--- config.mk ---
export PLATFORM = asap7
export DESIGN_NAME = two_bit_adder
export DESIGN_NICKNAME = d
export VERILOG_FILES = /design/src/rtl/two_bit_adder.sv
export SDC_FILE = /design/constraint.sdc
export NUM_CORES = 1
export LEC_CHECK = 0
export BUFFER_PORTS_ARGS = -buffer_cell BUFx2_ASAP7_75t_R
export CORE_AREA = 0.8 0.8 4.9 5.1
export CORNER = TC
export CTS_CLUSTER_DIAMETER = 5
export DETAILED_ROUTE_END_ITERATION = 16
export DIE_AREA = 0 0 5.7 5.9
export PLACE_DENSITY = 0.38
export SYNTH_ARGS = -nofsm -noshare
export SYNTH_HDL_FRONTEND = slang
export SYNTH_HIERARCHICAL = 1
export SYNTH_MINIMUM_KEEP_SIZE = 0
export SYNTH_SLANG_ARGS = --single-unit
--- constraint.sdc ---
# times in ps, capacitances in fF
create_clock -name clk -period 180 [get_ports clk]
set_input_delay 36 -clock clk [delete_from_list [all_inputs] [get_ports clk]]
set_output_delay 36 -clock clk [all_outputs]
set_load 5 [all_outputs]
--- src/rtl/two_bit_adder.sv ---
// Registered unsigned ripple-carry adder: {cout,sum} = a + b, one cycle of
// latency, one result per cycle. The sum is built from a chain of
// full-adder cells. Only the output stage holds state.

// One bit of the ripple chain: sum bit plus carry into the next stage.
module two_bit_adder_fa_cell (
   input  logic a,
   input  logic b,
   input  logic carry,
   output logic sum,
   output logic carry_next
);

   logic half_sum;

   // Propagate term (a^b) is shared by the sum and the carry logic
   assign half_sum   = a ^ b;
   assign sum        = half_sum ^ carry;
   assign carry_next = (a & b) | (carry & half_sum);

endmodule

// Top level: ripple chain feeding a single bank of output registers.
module two_bit_adder #(
   parameter int WIDTH = 2
) (
   input  logic             clk,
   input  logic             rst,
   input  logic [WIDTH-1:0] a,
   input  logic [WIDTH-1:0] b,
   input  logic             in_valid,
   output logic [WIDTH-1:0] sum,
   output logic             cout,
   output logic             out_valid
);

   // carry[i] is the carry into bit i; carry[WIDTH] is the adder carry-out
   logic [WIDTH:0]   carry;
   logic [WIDTH-1:0] sum_next;

   // The least significant stage has no carry-in
   assign carry[0] = 1'b0;

   generate
      for (genvar gi = 0; gi < WIDTH; gi++) begin : g_fa
         two_bit_adder_fa_cell u_fa (
            .a          (a[gi]),
            .b          (b[gi]),
            .carry      (carry[gi]),
            .sum        (sum_next[gi]),
            .carry_next (carry[gi+1])
         );
      end
   endgenerate

   // Capture every cycle, regardless of in_valid, so the outputs track the
   // inputs; out_valid simply follows in_valid with the same latency.
   always_ff @(posedge clk) begin
      if (rst) begin
         sum       <= '0;
         cout      <= 1'b0;
         out_valid <= 1'b0;
      end else begin
         sum       <= sum_next;
         cout      <= carry[WIDTH];
         out_valid <= in_valid;
      end
   end

endmodule

--- asap7_excerpts/config.mk ---
# Some lines of asap7/config.mk
# The design's config.mk overrides what is set with ?=.
export DONT_USE_CELLS          = *x1p*_ASAP7* *xp*_ASAP7*
export DONT_USE_CELLS          += SDF* ICG*
export IO_PLACER_H             ?= M4
export IO_PLACER_V             ?= M5
export MIN_ROUTING_LAYER       ?= M2
export MIN_CLK_ROUTING_LAYER   ?= M4
export MAX_ROUTING_LAYER       ?= M7
--- asap7_excerpts/tech.lef ---
# Some lines of asap7/lef/asap7_tech_1x_201209.lef
LAYER M1
  TYPE ROUTING ;
  DIRECTION VERTICAL ;
  PITCH 0.036 ;
  WIDTH 0.018 ;
END M1
LAYER M2
  TYPE ROUTING ;
  DIRECTION HORIZONTAL ;
  WIDTH 0.018 ;
  PITCH 0.045 0.036 ;
END M2
LAYER M3
  TYPE ROUTING ;
  DIRECTION VERTICAL ;
  PITCH 0.036 ;
  WIDTH 0.018 ;
END M3
LAYER M4
  TYPE ROUTING ;
  DIRECTION HORIZONTAL ;
  PITCH 0.048 ;
  WIDTH 0.024 ;
END M4
LAYER M5
  TYPE ROUTING ;
  DIRECTION VERTICAL ;
  PITCH 0.048 ;
  WIDTH 0.024 ;
END M5
LAYER M6
  TYPE ROUTING ;
  DIRECTION HORIZONTAL ;
  PITCH 0.064 ;
  WIDTH 0.032 ;
END M6
LAYER M7
  TYPE ROUTING ;
  DIRECTION VERTICAL ;
  PITCH 0.064 ;
  WIDTH 0.032 ;
  TYPE ROUTING ;
  DIRECTION VERTICAL ;
END M7
# Some lines of asap7/lef/asap7sc7p5t_28_R_1x_220121a.lef
SITE asap7sc7p5t
  CLASS CORE ;
  SIZE 0.054 BY 0.270 ;
END asap7sc7p5t
--- asap7_excerpts/setRC.tcl ---
# Some lines of asap7/setRC.tcl
# kohm/um and fF/um, for estimates until the routed wires are extracted.
set_layer_rc -layer M2 -resistance 4.62311E-02 -capacitance 1.84542E-01
set_layer_rc -layer M3 -resistance 3.63251E-02 -capacitance 1.53955E-01
set_layer_rc -layer M4 -resistance 2.03083E-02 -capacitance 1.89434E-01
set_layer_rc -layer M5 -resistance 1.93005E-02 -capacitance 1.71593E-01
set_layer_rc -layer M6 -resistance 1.18619E-02 -capacitance 1.76146E-01
set_layer_rc -layer M7 -resistance 1.25311E-02 -capacitance 1.47030E-01
set_wire_rc -signal -resistance 3.23151E-02 -capacitance 1.73323E-01
set_wire_rc -clock -resistance 5.13971E-02 -capacitance 1.44549E-01
--- asap7_excerpts/cells.lib ---
/* Parts of the Liberty data used for synthesis and timing (excerpt, values as in the source). It
   holds, for a selection of cell families, the type with the most total area after synthesis of run
   1. Some cells of the worst setup path after synthesis of run 1 are included. Some of that path's
   arcs have their delay table, with only the index points near the path's slews and loads. Of an
   arc's conditions, only those that set its delay on the path are kept. Further tables are
   examples, with their first few index points only. Units and nominal conditions, the same in each
   file, are given once. Other cells, attributes and tables are omitted. */
/* asap7/lib/NLDM/asap7sc7p5t_INVBUF_RVT_TT_nldm_220122.lib.gz */
library (asap7sc7p5t_INVBUF_RVT_TT_nldm_211120) {
  delay_model : table_lookup;
  capacitive_load_unit (1,ff);
  leakage_power_unit : "1pW";
  time_unit : "1ps";
  voltage_unit : "1V";
  input_threshold_pct_fall : 50;
  input_threshold_pct_rise : 50;
  nom_temperature : 25;
  nom_voltage : 0.7;
  output_threshold_pct_fall : 50;
  output_threshold_pct_rise : 50;
  slew_lower_threshold_pct_fall : 10;
  slew_lower_threshold_pct_rise : 10;
  slew_upper_threshold_pct_fall : 90;
  slew_upper_threshold_pct_rise : 90;
  operating_conditions (PVT_0P7V_25C) {
    process : 1;
    temperature : 25;
    voltage : 0.7;
  }
  lu_table_template (delay_template_7x7_x1) {
    variable_1 : input_net_transition;
    variable_2 : total_output_net_capacitance;
  }
  cell (INVx3_ASAP7_75t_R) {
    area : 0.0729;
    leakage_power () {
      value : 153.476;
    }
    pin (Y) {
      direction : output;
      function : "!A";
      timing () {
        related_pin : "A";
        timing_sense : negative_unate;
        timing_type : combinational;
        cell_rise (delay_template_7x7_x1) {
          index_1 ("20, 40, 80");
          index_2 ("1.44, 2.88");
          values ( \
            "9.74644, 12.6132", \
            "12.9711, 17.0825", \
            "17.4145, 23.0968" \
          );
        }
        cell_fall (delay_template_7x7_x1) {
          index_1 ("20, 40, 80");
          index_2 ("1.44, 2.88");
          values ( \
            "8.38607, 10.9878", \
            "10.9016, 14.5221", \
            "14.0775, 19.1248" \
          );
        }
      }
    }
    pin (A) {
      direction : input;
      capacitance : 1.76686;
      rise_capacitance : 1.76574;
      fall_capacitance : 1.76686;
    }
  }
}
/* asap7/lib/NLDM/asap7sc7p5t_SEQ_RVT_TT_nldm_220123.lib */
library (asap7sc7p5t_SEQ_RVT_TT_nldm_220123) {
  power_lut_template (passive_power_template_7x1) {
    variable_1 : input_transition_time;
  }
  cell (DFFHQNx1_ASAP7_75t_R) {
    area : 0.2916;
    leakage_power () {
      value : 229.737;
    }
    pin (QN) {
      direction : output;
      function : "IQN";
    }
    pin (CLK) {
      direction : input;
      capacitance : 0.474736;
      rise_capacitance : 0.474467;
      fall_capacitance : 0.474736;
      internal_power () {
        when : "(!D * !QN)";
        fall_power (passive_power_template_7x1) {
          index_1 ("5, 10, 20");
          values ( \
            "0.573837, 0.570405, 0.564506" \
          );
        }
      }
    }
    pin (D) {
      direction : input;
      capacitance : 0.558822;
      rise_capacitance : 0.558822;
      fall_capacitance : 0.555706;
    }
    ff (IQN,IQNN) {
      clocked_on : "CLK";
      next_state : "!D";
    }
  }
}
/* asap7/lib/NLDM/asap7sc7p5t_SIMPLE_RVT_TT_nldm_211120.lib.gz */
library (asap7sc7p5t_SIMPLE_RVT_TT_nldm_211120) {
  lu_table_template (delay_template_7x7_x1) {
    variable_1 : input_net_transition;
    variable_2 : total_output_net_capacitance;
  }
  power_lut_template (power_template_7x7_x1) {
    variable_1 : input_transition_time;
    variable_2 : total_output_net_capacitance;
  }
  cell (AND2x4_ASAP7_75t_R) {
    area : 0.1458;
    leakage_power () {
      value : 299.573;
    }
    pin (Y) {
      direction : output;
      function : "(A * B)";
      timing () {
        related_pin : "B";
        timing_sense : positive_unate;
        timing_type : combinational;
        cell_rise (delay_template_7x7_x1) {
          index_1 ("5, 10, 20");
          index_2 ("2.88, 5.76, 11.52");
          values ( \
            "18.6756, 22.2682, 28.5449", \
            "20.1789, 23.7591, 30.0405", \
            "23.3771, 26.9482, 33.2286" \
          );
        }
      }
      internal_power () {
        related_pin : "B";
        rise_power (power_template_7x7_x1) {
          index_1 ("5, 10");
          index_2 ("2.88, 5.76");
          values ( \
            "0.333904, 0.34999", \
            "0.326524, 0.341616" \
          );
        }
      }
    }
    pin (A) {
      direction : input;
      capacitance : 1.02282;
      rise_capacitance : 1.02282;
      fall_capacitance : 1.00014;
    }
    pin (B) {
      direction : input;
      capacitance : 0.986417;
      rise_capacitance : 0.98545;
      fall_capacitance : 0.986417;
    }
  }
  cell (FAx1_ASAP7_75t_R) {
    area : 0.20412;
    leakage_power () {
      value : 212.189;
    }
    pin (CON) {
      direction : output;
      function : "(!A * !B) + (!A * !CI) + (!B * !CI)";
      timing () {
        related_pin : "B";
        timing_sense : negative_unate;
        timing_type : combinational;
        when : "(!A * CI)";
        cell_rise (delay_template_7x7_x1) {
          index_1 ("5, 10");
          index_2 ("1.44, 2.88, 5.76");
          values ( \
            "26.5292, 37.8687, 60.2859", \
            "27.8644, 39.2851, 61.7625" \
          );
        }
      }
    }
    pin (SN) {
      direction : output;
      function : "(A * B * !CI) + (A * !B * CI) + (!A * B * CI) + (!A * !B * !CI)";
      timing () {
        related_pin : "CI";
        timing_sense : positive_unate;
        timing_type : combinational;
        when : "(!A * B)";
        cell_fall (delay_template_7x7_x1) {
          index_1 ("10, 20");
          index_2 ("1.44, 2.88");
          values ( \
            "51.8179, 79.0035", \
            "54.6979, 82.2491" \
          );
        }
      }
    }
    pin (A) {
      direction : input;
      capacitance : 1.82696;
      rise_capacitance : 1.82329;
      fall_capacitance : 1.82696;
    }
    pin (B) {
      direction : input;
      capacitance : 1.99671;
      rise_capacitance : 1.99586;
      fall_capacitance : 1.99671;
    }
    pin (CI) {
      direction : input;
      capacitance : 1.49446;
      rise_capacitance : 1.4923;
      fall_capacitance : 1.49446;
    }
  }
}
# Word level (Yosys, flattened, before mapping)
# Index checks and enable logic that the tools add are counted.
# word_totals
output_inout_bits,4
ff_bits,4
# classes
bitwise,7
# ops
op,n
1-bit AND,3
1-bit XOR,3
1-bit bitwise OR,1

# Depth between registers and ports, before layout
# Gate-level depths: netlist of run 1.
# depth
word_depth,3
ltp_mapped,5
mapped_depth_nobuf,5

# By module
# Netlist of run 1, hierarchy kept.
# by_module_without_submodules
mod,instances,cells_per_inst,area_per_inst_um2
two_bit_adder,1,14,2.056
two_bit_adder_fa_cell,2,3,0.350

# Worst setup path before layout of run 1
# No wires, ideal clock.
# synth_path
path_kind,input-to-reg
from,in b[0]
to,reg sum[1]
path_slack_ps,0.7
n_path_buf,0
required_time_ps,165.8
arrival_ps,165.1
cell_stages,5
path_cell_list,FAx1 > INVx3 > FAx1 > INVx3 > AND2x4
# synth_between
elab_chain_len,2
# synth_rtl
element,line_no,text
start: declaration,30,"input logic [WIDTH-1:0] b,"
1-bit AND,19,assign carry_next = (a & b) | (carry & half_sum);
via carry[1],38,logic [WIDTH:0] carry;
1-bit XOR,18,assign sum = half_sum ^ carry;
via sum_next[1],39,logic [WIDTH-1:0] sum_next;
end signal: assignment,64,sum <= sum_next;
end: declaration,32,"output logic [WIDTH-1:0] sum,"
# The timed path passes the listed nets, and every way through them passes these cells.
# A chain may end at the register's enable or synchronous reset.

# Worst setup path after layout of run 1
# Same ends and word-level chain as after synthesis.

# Cells and area after synthesis of run 1, for the excerpt's cell types
# synth_cells_by_type
cell,n,area_um2
DFFHQNx1,4,1.166
AND2x4,4,0.583
FAx1,2,0.408
INVx3,4,0.292
types not in the excerpt (3),6,0.306
all cells,20,2.756

# Slew, load and delay along the worst setup path after synthesis of run 1
# No wires, ideal clock.
# synth_path_start
path_kind,input-to-reg
port_arrival_ps,36.0
# synth_arcs
cell,pins,edges,in_slew_ps,fanout,load_fF,arc_delay_ps,out_arrival_ps
FAx1,B->CON,fall->rise,0.0,1,1.77,27.7,63.7
INVx3,A->Y,rise->fall,50.6,1,1.49,11.9,75.6
FAx1,CI->SN,fall->fall,13.5,1,1.77,59.0,134.6
INVx3,A->Y,fall->rise,43.3,1,0.99,12.0,146.6
AND2x4,B->Y,rise->rise,13.5,1,0.56,18.4,165.1
# synth_path_end
arrival_ps,165.1
required_time_ps,165.8
path_slack_ps,0.7

==> results of run 1 <==
-- metrics by stage --
step	total power, uW	cell area [um^2]	worst slack (ps)	instances	hold WS (ps)
after detailed placement	53.1	4.36	-25.1	60	58.2
after floorplan	46.8	2.76	0.724	20	40.7
final	78.3	4.58	11.2	63	22.1
after global placement	53.1	4.36	-25.3	60	58.0
after CTS	78.9	4.58	10.8	63	22.0
after global routing	81.6	4.58	7.30	63	20.5
-- cell type report --
cell class	instances	area [um^2]	area share (%)
inverters	9	0.554	12.1
flip-flops and latches	4	1.17	25.5
well taps	30	0.875	19.1
clock buffers	3	0.219	4.78
repair buffers	10	0.729	15.9
tie cells	1	0.0437	0.955
multi-input cells	6	0.991	21.7
-- logic make-up after synthesis --
| kind of cell | after synthesis | synth area share [%] |
|---|---|---|
| simple gates | 4 | 21.2 |
| other cells | 1 | 1.59 |
| fa+ha+maj | 2 | 14.8 |
| flops | 4 | 42.3 |
| buf+inv | 9 | 20.1 |
-- state kept, by name (all words and copies together) (netlist names) --
name / count
out_valid: 1
sum: 2
cout: 1
-- cell usage in the layout (no fill, tap or decap), drive strengths merged --
cell type | Yosys | final
TIELO | 1 | 1
BUF | 0 | 13
AND2 | 4 | 4
DFFHQN | 4 | 4
FA | 2 | 2
INV | 9 | 9
-- critical path: cells and delay by family --
family | cells | cell delay [ps]
adders and majority gates | 2 | 91
and+or+nand+nor | 1 | 19
buffers and inverters | 3 | 43
-- routing by layer --
| layer | vias up | wire length [um] |
|---|---|---|
| M1 | 71 | - |
| M2 | 61 | 10 |
| M3 | 14 | 6 |
| M4 | 6 | 4 |
| M5 | 0 | 6 |
| M6 | 0 | 0 |
| M7 | - | 0 |
-- power by group through the flow --
| stage | Sequential, uW | Combinational, uW | Clock (uW) |
|---|---|---|---|
| 2_1_floorplan | 30.4 | 16.4 | 0 |
| 3_3_place_gp | 30.5 | 22.6 | 0 |
| 3_5_place_dp | 30.5 | 22.6 | 0 |
| 4_1_cts | 30.0 | 22.6 | 26.3 |
| 5_1_grt | 30.1 | 23.5 | 28.0 |
| 6_report | 30.0 | 22.4 | 26.0 |
-- how the worst max path moves through the flow --
stage	startpoint	end	slack, ps
floorplan	b[0]	sum[1]	0.7
global placement	b[0]	sum[1]	-25
detailed placement	b[0]	sum[1]	-25
CTS	b[0]	sum[1]	11
global route	b[0]	sum[1]	7
finish	b[0]	sum[1]	11
==> out/results.txt, run 1 <==
Outcome: finished clean
Initial core utilization: 16.8%
Internal Pwr Total: 56.5 uW
GR Layer Usage M2: 1.83%
Post-CTS Setup Bufs: 0
Core region area: 16.4 um^2
FP Rows: 15
Iteration-0 DRC count of the detailed router: 7
Post-synth ARST share: 0%
Yosys top cell by area: DFFHQNx1
CP Launch Type: input port
Nets: 44
Sw Ratio: 27.8%
Power Dens Cells: 17,100 nW/um^2
Cells after Synth: 20
IO Count: 11
Remaining Overflow, GRT: 0
Vias: 152
Die height: 5.90 um
Hold Buf Count CTS: 0
Antenna Cells: 0
Fin crit share: 93.8%
Gpl congestion: 0.458
Hold Crit Depth: 2
Synth top area share: 42.3%
Worst Tran Pin Value: 63.8 ps
GRT busiest layer: M5
DPL Wire Length: 29.1 um
Worst hold endpoint: out_valid
Number of H-tree levels: 1
M3 GRT Util: 1.38%
Drt pass-1 iters: 2
Top cells by count, synth: 4 x AND2x4, 4 x DFFHQNx1, 4 x INVx1, 4 x INVx3, 2 x FAx1
Total Wirelength: 27 um
GRT Total Usage: 1.40%
Worst path required time: 201 ps
Vias in the first global route: 169
Reg clk slew, reported paths: 9 ps
CTS Buffer Depth: 2
CTS tree: done
Net switching power: 21.8 uW
Via-to-Cell Ratio: 2.41
VDD IR max: 2.90 mV
Unrepaired setup endpoints after global routing: false
Cells along the critical path: BUFx2, FAx1, INVx3, FAx1, INVx3, AND2x4
Pleak: 0.00323 uW
Synthesized flop and latch total: 4
FMAX: 5920 MHz
Clk network pwr share: 33.2%
Max Cap Viol: 0
Post-DRT Antenna Nets: 0
Critical Path AT: 190 ps
Share of cells above drive strength 1: 66.7%
Slew HR: 80.1%
Die Wd: 5.70 um
CP Class: input port to register
M4 Resource Use GR: 0.985%
Crit end category: register
Global-route wire length before repair: 49 um
Syn Area/Cell: 0.138 um^2
DRC viols: 0
Die area: 33.6 um^2
Post-layout minimum cycle time: 169 ps
Critical Path Slowest Stage Cell: FAx1
Cts repair resizes: 0
Setup_tns: 0 ps
Slew Limit Fails: 0
Synthesized Nets: 29
Final setup fails: 0
I/O Buffers: 10
Yosys cell types: 7
Pin count of the biggest net entering global routing: 5
Comb power frac: 28.5%
Reg power frac: 38.3%
Hold Crit Class: input port to register
YS warnings: 34
WL/cell: 0.429 um
Post-Syn Area: 2.76 um^2
Area delta synth->final: 66.1%
CTS sink cnt: 4
Max FO, Critical Path: 1
Top cells by area, synth: DFFHQNx1 42%, AND2x4 21%, FAx1 15%
Final hold vios: 0
Final core utilization: 27.9%
Main synth FF type: DFFHQNx1
Number of fill cells in the layout: 85
Beginning of the worst hold path: in_valid
Post-synthesis sequential area ratio: 42.3%
Root Buffer: BUFx2
Max incr delay on CP: 60 ps
Clock buffer count from CTS: 3
No activity file was read; power rests on OpenSTA's default activity.
==> inputs of run 2 (changes only) <==
--- a/config.mk
+++ b/config.mk
@@ -11,7 +11,8 @@
 export CTS_CLUSTER_DIAMETER = 5
 export DETAILED_ROUTE_END_ITERATION = 16
 export DIE_AREA = 0 0 5.7 5.9
-export PLACE_DENSITY = 0.38
+export PLACE_DENSITY = 0.37
+export RECOVER_POWER = 100
 export SYNTH_ARGS = -nofsm -noshare
 export SYNTH_HDL_FRONTEND = slang
 export SYNTH_HIERARCHICAL = 1
==> constraint.sdc (replaced) <==
# times in ps, capacitances in fF
create_clock -name clk -period 210 [get_ports clk]
set_input_delay 42 -clock clk [delete_from_list [all_inputs] [get_ports clk]]
set_output_delay 42 -clock clk [all_outputs]
set_load 5 [all_outputs]
==> run 2 against run 1 <==
Effect of this change:
- global-route usage up 0.24 points
- die area unchanged
- count of clock-buffer cells in the layout stayed put
- power decreased by 16%
- worst hold slack better by 5.6 ps
- sequential cell count stayed put
- first-iteration DRC count shrank 43%
- design area shrank 3.5%
- sequential share of layout area is 0.92 points higher
- sequential power is 14% lower
- combinational power decreased by 21%
- utilization shrank 0.98 points
- critical path type unchanged
- critical endpoint unchanged
==> out/results.txt, run 2 (same netlist as run 1, synthesis figures left out) <==
Hold Crit Class: input port to register
Total Wirelength: 34 um
Final WS setup: 33.6 ps
Post-CTS Setup Bufs: 0
Crit end category: register
Setup WS pre-CTS: -3.11 ps
Slew Limit Fails: 0
M3 wire len: 12 um
Share of cells above drive strength 1: 63.6%
CP Class: input port to register
VDD IR max: 2.08 mV
Delay-heaviest family, CP: adder cells
FP Rows: 15
DRC viols: 0
Largest Register: sum
Vias in the first global route: 204
Die Wd: 5.70 um
Slew HR: 80.0%
Die height: 5.90 um
Worst path bufs/invs: 3
Remaining Overflow, GRT: 0
Largest registers: sum: 2 flops, cout: 1 flops, out_valid: 1 flops
Initial core utilization: 16.8%
Core region area: 16.4 um^2
Unrepaired setup endpoints after global routing: false
Post-layout minimum cycle time: 176 ps
CTS sink cnt: 4
WL M2: 12 um
Max incr delay on CP: 60 ps
Max FO, Critical Path: 1
Number of H-tree levels: 1
Reg clk slew, reported paths: 9 ps
CTS Buffer Depth: 2
Most frequent cells in the layout: 13 x BUFx2, 5 x INVx1, 4 x DFFHQNx1, 4 x INVx3
Commonest non-fill, non-tap cell in the layout: BUFx2
Clock buffer count from CTS: 3
Iteration-0 DRC count of the detailed router: 4
Routed wl M4: 3 um
DPL Wire Length: 34.8 um
Cells along the critical path: BUFx2, FAx1, INVx3, FAx1, INVx3, AND2x2
IO Count: 11
CTS tree: done
Power Dens Cells: 14,900 nW/um^2
Outcome: finished clean
Cts repair resizes: 0
FMAX: 5670 MHz
Drt pass-1 iters: 2
Max FFs per register: 2
Worst path required time: 230 ps
Final setup fails: 0
Hold Buf Count CTS: 0
Area delta synth->final: 60.3%
Placed inst area: 4.36 um^2
Die area: 33.6 um^2
Pin count of the biggest net entering global routing: 5
Critical Path AT: 197 ps
Fin crit share: 84.0%
WL/cell: 0.540 um
GRT Total Usage: 1.64%
Global-route wire length before repair: 59 um
Worst Tran Pin Value: 63.9 ps
CP Launch Type: input port
Final instance area: 4.42 um^2
Final hold vios: 0
Root Buffer: BUFx2
Nets: 44
Max Cap Viol: 0
Via-to-Cell Ratio: 2.57
Pleak: 0.00297 uW
Antenna Cells: 0
Vias: 162
Gpl congestion: 0.458
I/O Buffers: 10
Critical Path Slowest Stage Cell: FAx1
Number of fill cells in the layout: 101
Post-DRT Antenna Nets: 0
[run 2: area by class of cell]
type / instances / area (um^2) / share of cell area, %
Tap cell: 30 / 0.875 / 19.8
Inverter: 9 / 0.510 / 11.6
Tie cell: 1 / 0.0437 / 0.990
Sequential cell: 4 / 1.17 / 26.4
Multi-Input combinational cell: 6 / 0.875 / 19.8
Clock buffer: 3 / 0.219 / 4.95
Timing Repair Buffer: 10 / 0.729 / 16.5
[run 2: power breakdown]
part	switching (uW)	internal, uW	leakage, uW	total [uW]
sequential	0.530	25.2	0.000911	25.7
clock	8.22	14.3	0.000205	22.5
combinational	9.66	8.09	0.00185	17.8
total	18.4	47.6	0.00297	66.0
[run 2: path summary, 6_finish.rpt]
kind,depth (start not counted),from,to,slack (ps)
max,6,b[0],sum[1],34
min,2,in_valid,out_valid,28
[run 2: through the flow]
step | total power, uW | hold slack, ps | utilization (%) | cells | setup TNS, ps
after floorplan | 40.1 | 46.7 | - | 20 | 0
after global placement | 45.5 | 64.0 | 26.6 | 60 | -1.29
after detailed placement | 45.7 | 64.1 | 26.6 | 60 | -3.11
after CTS | 68.1 | 27.3 | 27.9 | 63 | 0
after global routing | 68.4 | 27.0 | 26.9 | 63 | 0
final | 66.0 | 27.7 | 26.9 | 63 | 0
[run 2: metal layers]
layer / up-vias / share of wire [%] / track usage [%]
M4: 7 / 8.8 / 0.369
M1: 71 / - / -
M6: 0 / 0 / 0
M5: 0 / 18 / 3.68
M7: - / 0 / 0
M3: 14 / 35 / 2.47
M2: 70 / 35 / 2.05
==> inputs of run 3 (changes only) <==
--- a/config.mk
+++ b/config.mk
@@ -5,6 +5,7 @@
 export SDC_FILE = /design/constraint.sdc
 export NUM_CORES = 1
 export LEC_CHECK = 0
+export ABC_AREA = 1
 export BUFFER_PORTS_ARGS = -buffer_cell BUFx2_ASAP7_75t_R
 export CORE_AREA = 0.8 0.8 4.9 5.1
 export CORNER = TC
==> constraint.sdc (replaced) <==
# times in ps, capacitances in fF
create_clock -name clk -period 147 [get_ports clk]
set_input_delay 29.4 -clock clk [delete_from_list [all_inputs] [get_ports clk]]
set_output_delay 29.4 -clock clk [all_outputs]
set_load 5 [all_outputs]
==> run 3 against run 2 <==
Effect of this change:
- the flow now finishes with violations (setup timing)
- clock power up 45%
- utilization up 2.8 points
- power up 53%
- sequential share of layout area down 2.5 points
- combinational power up 76%
- sequential power up 43%
- setup slack worse by 45 ps
- routed wire length unchanged
- synthesized area down 5.3%
- first-iteration DRC count down 50%
- critical path type unchanged
- critical endpoint unchanged
- largest cell class is now non-clock buffers
==> out/results.txt, run 3 <==
M4 Resource Use GR: 1.11%
GRT Total Usage: 1.81%
DRC viols: 0
Post-Syn Area: 2.61 um^2
Pleak: 0.00345 uW
Share of cells above drive strength 1: 50.0%
Placed inst area: 4.40 um^2
Drt pass-1 iters: 2
Final setup fails: 1
Core region area: 16.4 um^2
Gpl congestion: 0.458
CTS Buffer Depth: 2
Final hold vios: 0
Most frequent cells in the layout: 8 x INVx1, 7 x BUFx2, 6 x BUFx3
Pin count of the biggest net entering global routing: 5
CTS sink cnt: 4
DPL Wire Length: 32.3 um
WL/cell: 0.500 um
IO Count: 11
Main synth FF type: DFFHQNx1
Synth top area share: 44.7%
Yosys cell types: 6
Synthesized flop and latch total: 4
Iteration-0 DRC count of the detailed router: 2
Total Wirelength: 34 um
Initial core utilization: 15.9%
Post-DRT Antenna Nets: 0
Slew Limit Fails: 0
Violations in the final reports: setup timing
Cells along the critical path: BUFx12f, FAx1, INVx3, FAx1, BUFx3, INVx3, INVx2, NOR2x1
Power Dens Cells: 20,600 nW/um^2
Max FO, Critical Path: 1
Hold Crit Class: input port to register
VDD IR max: 3.35 mV
CP Class: input port to register
Post-synthesis sequential area ratio: 44.7%
FF/Latch Area: 1.17 um^2
Die height: 5.90 um
Critical Path AT: 179 ps
FP Rows: 15
Number of fill cells in the layout: 94
Fin cells: 68
Top cells by area, synth: DFFHQNx1 45%, FAx1 16%, INVx1 13%
FMAX: 6310 MHz
Unrepaired setup endpoints after global routing: true
Placed Instances: 65
Max FFs per register: 2
Post-synth ARST share: 0%
Vias in the first global route: 211
I/O Buffers: 10
Area delta synth->final: 87.1%
Yosys top cell by area: DFFHQNx1
GR Layer Usage M2: 2.05%
YS warnings: 34
Syn Area/Cell: 0.113 um^2
Clock buffer count from CTS: 3
Remaining Overflow, GRT: 0
CP Launch Type: input port
Die area: 33.6 um^2
Fin crit share: 108%
Nets: 49
Largest registers: sum: 2 flops, cout: 1 flops, out_valid: 1 flops
Number of H-tree levels: 1
Critical Path Slowest Stage Cell: FAx1
Max Cap Viol: 0
GRT busiest layer: M5
Final WS setup: -11.4 ps
Outcome: finished with violations
Post-layout minimum cycle time: 158 ps
CTS tree: done
Cells after Synth: 23
Vias: 172
Worst path required time: 168 ps
Worst Tran Pin Value: 50.7 ps
Global-route wire length before repair: 67 um
Reg clk slew, reported paths: 9 ps
Top cells by count, synth: 8 x INVx1, 4 x DFFHQNx1, 4 x INVx3, 4 x NOR2x1, 2 x FAx1
Final instance area: 4.88 um^2
Die Wd: 5.70 um
Largest Register: sum
Root Buffer: BUFx2
Slew HR: 84.1%
Max incr delay on CP: 49 ps
Antenna Cells: 0
Via-to-Cell Ratio: 2.53
Most common cell in the synthesized netlist: INVx1
M3 GRT Util: 2.66%
Area of the multi-input gates: 0.758 um^2
Synthesized Nets: 32
Commonest non-fill, non-tap cell in the layout: INVx1
Crit end category: register
## run 3: cell count changes in the layout (fill, tap and decap cells not counted), sizes merged
cell  delta
AND2     -4
BUF      +2
INV      +3
NOR2     +4
## run 3: cell families (layout without fill, tap and decap cells)
logic type	Yosys count	count (layout)	synth area share (%)
other	1	1	1.68
buffers and inverters	12	27	24.6
DFF	4	4	44.7
adders and majority gates	2	2	15.6
and+or+nand+nor	4	4	13.4
## run 3: final cells by class
type / instances / area share (%)
repair buffers: 12 / 24.5
multi-input cells: 6 / 15.5
well taps: 30 / 17.9
flip-flops and latches: 4 / 23.9
tie cells: 1 / 0.896
inverters: 12 / 12.8
clock buffers: 3 / 4.48
## run 3: through the flow
step                      worst slack (ps)  total power, uW  TNS (ps)  hold WS, ps  util [%]
after floorplan                      -29.8             55.2     -29.8         26.5         -
after global placement               -60.0             66.8     -89.5         49.6      26.8
after global routing                 -17.3              105     -24.7         13.4      29.8
after CTS                            -13.3              102     -13.3         13.9      30.0
final                                -11.4              101     -11.4         14.0      29.8
after detailed placement             -61.4             66.9     -92.4         50.5      26.8
## run 3: report_power, final
group          switching (uW)  leakage (uW)  internal [uW]  total [uW]
registers               0.703      0.000911           36.0        36.7
logic                    15.9       0.00233           15.4        31.3
clock network            12.2      0.000205           20.5        32.7
## run 3: final timing paths
kind	startpoint	to	slack [ps]	cells past startpoint
setup / recovery	a[0]	sum[1]	-11	8
hold / removal	in_valid	out_valid	14	3
## run 3: timing repair
item / CTS / global route
hold buffers: 0 / 0
endpoints found under the setup margin: 5 / 5
pin swaps: 2 / 0
setup buffers: 0 / 0
cloned: 0 / 0
resized for setup: 10 / 0
## run 3: layer usage
layer / routed length (um) / vias up
M5: 7 / 0
M4: 5 / 6
M1: - / 81
M6: 0 / 0
M3: 12 / 13
M7: 0 / -
M2: 9 / 72
## run 3: worst max-delay path, delay by kind of cell
family                   cells  cell delay (ps)
adder cells (fa/ha/maj)      2               79
buffers and inverters        5               62
AND/OR/NAND/NOR              1                8
